<file path="src/rtl/bpsk_pkg.sv">
// rtl/bpsk_pkg.sv - shared types and helpers for the BPSK transmit NCO and the receiver carrier NCO
package bpsk_pkg;

  typedef enum logic {
    IDLE   = 1'b0,
    ACTIVE = 1'b1
  } state_e;

  localparam int DEFAULT_ADDR_BITS = 9;

  // 180 degrees expressed in LUT address units
  function automatic int unsigned half_cycle_offset(input int unsigned addr_bits);
    return 32'd1 << (addr_bits - 1);
  endfunction

endpackage

</file>
<file path="src/rtl/bpsk_phase_gen_if.sv">
// rtl/bpsk_phase_gen_if.sv - symbol bit handshake between the bit source and the BPSK phase generator
interface bpsk_phase_gen_if;

  logic sym_valid;
  logic sym_data;
  logic sym_ready;

  modport master (
    output sym_valid,
    output sym_data,
    input  sym_ready
  );

  modport slave (
    input  sym_valid,
    input  sym_data,
    output sym_ready
  );

endinterface

</file>
<file path="src/rtl/phase_accumulator.sv">
// rtl/phase_accumulator.sv - enable-gated phase accumulator exposing its top OUT_BITS bits
module phase_accumulator #(
  parameter int ACC_BITS = 32,
  parameter int OUT_BITS = 9
) (
  input  logic                clk,
  input  logic                rst,
  input  logic                en,
  input  logic [ACC_BITS-1:0] ftw,
  output logic [OUT_BITS-1:0] acc_top
);

  logic [ACC_BITS-1:0] acc_q;
  logic [ACC_BITS-1:0] acc_d;

  always_comb begin
    acc_d = acc_q;
    if (en) begin
      acc_d = acc_q + ftw;
    end
  end

  always_ff @(posedge clk or posedge rst) begin
    if (rst) begin
      acc_q <= '0;
    end else begin
      acc_q <= acc_d;
    end
  end

  assign acc_top = acc_q[ACC_BITS-1 -: OUT_BITS];

endmodule

</file>
<file path="src/rtl/bpsk_phase_gen.sv">
// rtl/bpsk_phase_gen.sv - BPSK phase generator: NCO address with per-symbol 180 degree offset
// BPSK_DIFF_ENC_EN selects differential encoding of the symbol bits.
module bpsk_phase_gen
  import bpsk_pkg::*;
#(
  parameter int ACC_BITS        = 32,
  parameter int ADDR_BITS       = DEFAULT_ADDR_BITS,
  parameter int SAMPLES_PER_SYM = 64
) (
  input  logic                 clk,
  input  logic                 rst,
  input  logic                 en,
  input  logic [ACC_BITS-1:0]  ftw,
  bpsk_phase_gen_if.slave      sym,
  output logic [ADDR_BITS-1:0] phase_out,
  output logic                 phase_valid,
  output logic                 sym_strobe,
  output logic                 underrun
);

  localparam int CNT_BITS = (SAMPLES_PER_SYM > 1) ? $clog2(SAMPLES_PER_SYM) : 1;
  localparam logic [CNT_BITS-1:0]  LAST_CNT = CNT_BITS'(SAMPLES_PER_SYM - 1);
  localparam logic [ADDR_BITS-1:0] HALF     = ADDR_BITS'(half_cycle_offset(ADDR_BITS));

  logic [ADDR_BITS-1:0] acc_top;

  state_e               state_q,     state_d;
  logic [CNT_BITS-1:0]  cnt_q,       cnt_d;
  logic                 flip_q,      flip_d;
  logic [ADDR_BITS-1:0] phase_q,     phase_d;
  logic                 pvalid_q,    pvalid_d;
  logic                 strobe_q,    strobe_d;
  logic                 underrun_q,  underrun_d;
  logic                 at_boundary;
  logic                 ready_c;
  logic                 xfer;

  phase_accumulator #(
    .ACC_BITS (ACC_BITS),
    .OUT_BITS (ADDR_BITS)
  ) u_acc (
    .clk     (clk),
    .rst     (rst),
    .en      (en),
    .ftw     (ftw),
    .acc_top (acc_top)
  );

  always_comb begin
    at_boundary = (state_q == ACTIVE) && (cnt_q == LAST_CNT);
    ready_c     = en && ((state_q == IDLE) || at_boundary);
    xfer        = ready_c && sym.sym_valid;

    state_d    = state_q;
    cnt_d      = cnt_q;
    flip_d     = flip_q;
    phase_d    = phase_q;
    underrun_d = underrun_q;
    pvalid_d   = 1'b0;
    strobe_d   = 1'b0;

    if (en) begin
      if (xfer) begin
        state_d  = ACTIVE;
        cnt_d    = '0;
        strobe_d = 1'b1;
`ifdef BPSK_DIFF_ENC_EN
        flip_d   = flip_q ^ sym.sym_data;
`else
        flip_d   = sym.sym_data;
`endif
      end else if (state_q == ACTIVE) begin
        if (at_boundary) begin
          state_d    = IDLE;
          cnt_d      = '0;
          underrun_d = 1'b1;
        end else begin
          cnt_d = cnt_q + CNT_BITS'(1);
        end
      end
      pvalid_d = (state_d == ACTIVE);
      // the new flip applies to the very first sample of a freshly accepted symbol
      phase_d  = acc_top + (flip_d ? HALF : '0);
    end
  end

  always_ff @(posedge clk or posedge rst) begin
    if (rst) begin
      state_q    <= IDLE;
      cnt_q      <= '0;
      flip_q     <= 1'b0;
      phase_q    <= '0;
      pvalid_q   <= 1'b0;
      strobe_q   <= 1'b0;
      underrun_q <= 1'b0;
    end else begin
      state_q    <= state_d;
      cnt_q      <= cnt_d;
      flip_q     <= flip_d;
      phase_q    <= phase_d;
      pvalid_q   <= pvalid_d;
      strobe_q   <= strobe_d;
      underrun_q <= underrun_d;
    end
  end

  assign sym.sym_ready = ready_c;
  assign phase_out     = phase_q;
  assign phase_valid   = pvalid_q;
  assign sym_strobe    = strobe_q;
  assign underrun      = underrun_q;

endmodule
</file>
<file path="src/flat_wrapper.sv">
// flat-port wrapper written by rule: the top's interface ports become plain ports
module bpsk_phase_gen_flat import bpsk_pkg::*;
#(
  parameter int ACC_BITS        = 32,
  parameter int ADDR_BITS       = DEFAULT_ADDR_BITS,
  parameter int SAMPLES_PER_SYM = 64
)
  (clk, rst, en, ftw, phase_out, phase_valid, sym_strobe, underrun, sym_sym_valid, sym_sym_data, sym_sym_ready);
  bpsk_phase_gen_if sym_i ();
  input  logic clk;
  input  logic rst;
  input  logic en;
  input  logic [ACC_BITS-1:0] ftw;
  output logic [ADDR_BITS-1:0] phase_out;
  output logic phase_valid;
  output logic sym_strobe;
  output logic underrun;
  input wire logic [$bits(sym_i.sym_valid)-1:0] sym_sym_valid;
  input wire logic [$bits(sym_i.sym_data)-1:0] sym_sym_data;
  output wire logic [$bits(sym_i.sym_ready)-1:0] sym_sym_ready;
  assign sym_i.sym_valid = sym_sym_valid;
  assign sym_i.sym_data = sym_sym_data;
  assign sym_sym_ready = sym_i.sym_ready;
  bpsk_phase_gen #(.ACC_BITS(ACC_BITS), .ADDR_BITS(ADDR_BITS), .SAMPLES_PER_SYM(SAMPLES_PER_SYM)) u_core (.clk(clk), .rst(rst), .en(en), .ftw(ftw), .sym(sym_i), .phase_out(phase_out), .phase_valid(phase_valid), .sym_strobe(sym_strobe), .underrun(underrun));
endmodule
</file>
<file path="config.mk">
export PLATFORM = asap7
export DESIGN_NAME = bpsk_phase_gen_flat
export DESIGN_NICKNAME = d
export VERILOG_FILES = /design/src/rtl/bpsk_pkg.sv /design/src/rtl/bpsk_phase_gen_if.sv /design/src/rtl/phase_accumulator.sv /design/src/rtl/bpsk_phase_gen.sv /design/src/flat_wrapper.sv
export SDC_FILE = /design/constraint.sdc
export NUM_CORES = 1
export LEC_CHECK = 0
export ABC_AREA = 1
export BUFFER_PORTS_ARGS = -buffer_cell BUFx3_ASAP7_75t_R
export CORE_AREA = 3 3 19.2 19.4
export CORNER = WC
export DETAILED_ROUTE_END_ITERATION = 12
export DIE_AREA = 0 0 22.2 22.4
export GPL_TIMING_DRIVEN = 0
export PLACE_DENSITY = 0.63
export SETUP_SLACK_MARGIN = 10.0
export SLEW_MARGIN = 20
export SYNTH_ARGS = -nofsm -noshare
export SYNTH_HDL_FRONTEND = slang
export SYNTH_SLANG_ARGS = --single-unit
</file>
<file path="constraint.sdc">
# times in ps, capacitances in fF
create_clock -name clk -period 479 [get_ports clk]
set_clock_uncertainty 10 [all_clocks]
set_input_delay 47.9 -clock clk [delete_from_list [all_inputs] [get_ports clk]]
set_output_delay 47.9 -clock clk [all_outputs]
set_load 5 [all_outputs]
</file>
==> flow_summary_export.csv <==
group,metric,value,unit
finish,fin_nets,1029,
die,rows,59,
global_route,track_usage,5.00,%
synth,synth_top_cell_by_area,"DFFASRHQNx1",
timing,setup_ws,3.94,ps
critical_path,critPathCaptureType,"flip-flop",
synth,netlist.area_leader.share,22.0,%
clocking,cts-root-buf,"BUFx4",
routing,vias_per_cell,6.18,
critical_path,cpPeakStageDelay,126,ps
power_and_ir_drop,p_leak,1090,nW
synth,syn_area,89.7,sq um
clocking,numCtsBuffers,5,
clocking,clk_pin_slew,54,ps
finish,diodes,0,
routing,drc,0,
place,placed_area,100,sq um
synth,synth_commonest_cells,"INVx1 (138), NOR2x1 (112), NAND2x1 (105), OAI21x1 (92), AOI21x1 (72)",
critical_path,crit_chain,"BUFx3 > XNOR2x2 > NAND2x2 > NAND2x1 > OAI21x1 > OAI21x1 > AOI21x1 > XOR2x2 > OAI21x1",
global_route,grt_max_degree,23,
timing,slew_violations,0,
routing,drt-wirelength-per-cell,1.89,um
die,die-area,497,sq um
synth,synth-compound-area-share,26.5,%
place,port_buffers,49,
finish,syn_to_final_growth,24.9,%
power_and_ir_drop,ir_worst_vdd,3.07,mV
synth,synth_comb_area_leader,"simple AND/OR/NAND/NOR gates",
timing,slew-limit-headroom,67.8,%
global_route,first_global_vias,6247,
timing,timing.final.crit_share,99.2,%
critical_path,criticalPathCategory,"reg -> reg",
finish,final_cell_area,112,sq um
clocking,tritoncts,"built",
timing,min_period,475,ps
synth,ys.warnings.count,1,
routing,drtAntennaViolNets,0,
synth,synth_cell_type_count,33,
synth,yosysMostFrequentCell,"INVx1",
critical_path,cp_data_arrival_time,528,ps
die,die_h,22.4,um
status,status,"finished clean",
synth,syn_inst,771,
power_and_ir_drop,p_per_area,10600,nW/um^2
critical_path,path_common_cell,"OAI21x1",
synth,synth.avg_cell_area,0.116,sq um
flow_run,drv_cap,0,
place,dp_slack,-43.0,ps
place,placed_cells_incl_taps,991,
place,gp_congestion,0.588,
synth,synthArstFlopShare,100,%
die,io_pins,50,
critical_path,worstPathMaxFanout,4,
timing,rsz0062_at_grt,"yes",
critical_path,cp-start-kind,"flip-flop",
timing,tightest_slew,103,ps
timing,fmax,2110,MHz
critical_path,required,532,ps
synth,synthAdderAreaFrac,0.228,%
die,die_x,22.2,um
synth,synth-simple-area-share,29.4,%
timing,finalSetupViolCount,0,
min_path,hp-class,"in -> reg",
routing,vias,6860,
routing,dr.pass1.iters,4,
place,hpwl,1720,um
synth,synth_seq_area_share,22.0,%
die,core,257,sq um
die,initial_core_util,34.9,%
finish,drive_above_1_share,34.3,%
global_route,grt-ovfl-total,0,
synth,yosys_most_used_dff,"DFFASRHQNx1",
finish,final_cells,1110,
clocking,cts_buffer_depth,2,
synth,synth_seq_cells,52,
timing,holdWs,14.7,ps
routing,routed_wl,2100,um
synth,synth-xor-area-share,13.3,%
global_route,grt_pass1_wl,3200,um
timing,finalHoldViolations,0,
synth,synth_area_leaders,"DFFASRHQNx1 (22%), OAI21x1 (12%), NOR2x1 (11%), NAND2x1 (10%), AOI21x1 (9.4%)",
clocking,insertion_delay,93,ps
clocking,cts-htree-levels,2,
routing,drtIter0Drc,66,
critical_path,critPathSlowestCell,"DFFASRHQNx1",
clocking,cts.sinks,52,
-- registers in the layout, summed over array words and instances, names as in the netlist --
| signal | cells |
|---|---|
| u_core.sym_strobe | 1 |
| u_core.u_acc.acc_q | 32 |
| u_core.underrun | 1 |
| u_core.phase_valid | 1 |
| u_core.flip_q | 1 |
| u_core.state_q | 1 |
| u_core.phase_out | 9 |
| u_core.cnt_q | 6 |
-- kinds of logic after synthesis --
| kind of cell | count (synthesis) |
|---|---|
| flip-flops | 52 |
| AND/OR/NAND/NOR | 275 |
| other | 1 |
| XOR/XNOR | 74 |
| adder cells (fa/ha/maj) | 1 |
| AO/OA/AOI/OAI | 209 |
| buffers and inverters | 159 |
-- layout by cell type, fill, tap and decap left out, types with 43 or more instances in the layout --
master | netlist | routed
AOI21x1 | 72 | 72
BUFx2 | 8 | 84
BUFx3 | 1 | 77
DFFASRHQNx1 | 52 | 52
INVx1 | 138 | 129
NAND2x1 | 105 | 93
NOR2x1 | 112 | 102
OAI21x1 | 92 | 92
TIEHIx1 | 1 | 52
XOR2x2 | 43 | 43
-- metal layers --
metal	share of wire (%)	wire, um	track usage [%]
M3	48	1000	9.65
M6	0	0	0
M7	0	0	0
M2	41	867	11.7
M4	7.8	163	1.72
M5	3.0	63	1.17
-- critical path: cells and delay by family, from the launching register on --
| family | cells | cell delay, ps |
|---|---|---|
| buffers and inverters | 1 | 44 |
| xor gates and xnor gates | 2 | 95 |
| and+or+nand+nor | 2 | 40 |
| AOI/OAI and AO/OA | 4 | 127 |
| DFF | 1 | 126 |
-- metrics by stage --
| stage | util (%) | total power, W | setup TNS (ps) |
|---|---|---|---|
| floorplan | - | 0.000893 | 0 |
| global placement | 38.8 | 0.000987 | -350 |
| detailed placement | 39.0 | 0.000991 | -377 |
| CTS | 41.8 | 0.00113 | -2.54 |
| global route | 43.6 | 0.00124 | -71.2 |
| finish | 43.6 | 0.00119 | 0 |
-- worst paths after layout --
path                                              startpoint                                  to  slack, ps  cells past startpoint
max                        u_core.u_acc.acc_q[5]$_DFFE_PP0P_  u_core.u_acc.acc_q[18]$_DFFE_PP0P_          4                      9
min                                                   ftw[1]   u_core.u_acc.acc_q[1]$_DFFE_PP0P_         15                      4
max reg2reg                u_core.u_acc.acc_q[5]$_DFFE_PP0P_  u_core.u_acc.acc_q[18]$_DFFE_PP0P_          4                      9
min reg2reg                      u_core.cnt_q[2]$_DFFE_PP0P_         u_core.cnt_q[2]$_DFFE_PP0P_         82                      1
max in group asynchronous                                rst  u_core.u_acc.acc_q[30]$_DFFE_PP0P_        387                      5
min in group asynchronous                                rst     u_core.phase_out[4]$_DFFE_PP0P_         20                      5
-- power breakdown --
group | total [W] | switching (W) | internal [W]
clock network | 0.0000612 | 0.0000418 | 0.0000194
logic | 0.000933 | 0.000520 | 0.000413
registers | 0.000194 | 0.0000367 | 0.000157
-- timing repair --
action	in CTS	in global routing
gates resized for setup	21	23
pin swaps	39	69
setup buffers	56	43
endpoints found under the hold margin	63	3
endpoints found under the setup margin	24	22
hold buffers	10	2
-- area by class of cell --
cell class | instances | area, sq um
fillers | 1407 | 145
multi-input cells | 559 | 63.5
flip-flops and latches | 52 | 19.7
repair buffers | 162 | 13.9
inverters | 146 | 6.66
well taps | 118 | 3.44
tie cells | 52 | 2.27
plain buffers | 13 | 1.25
clock inverters | 3 | 0.787
clock buffers | 5 | 0.510
Note: power is estimated with default switching activity, not from simulation.
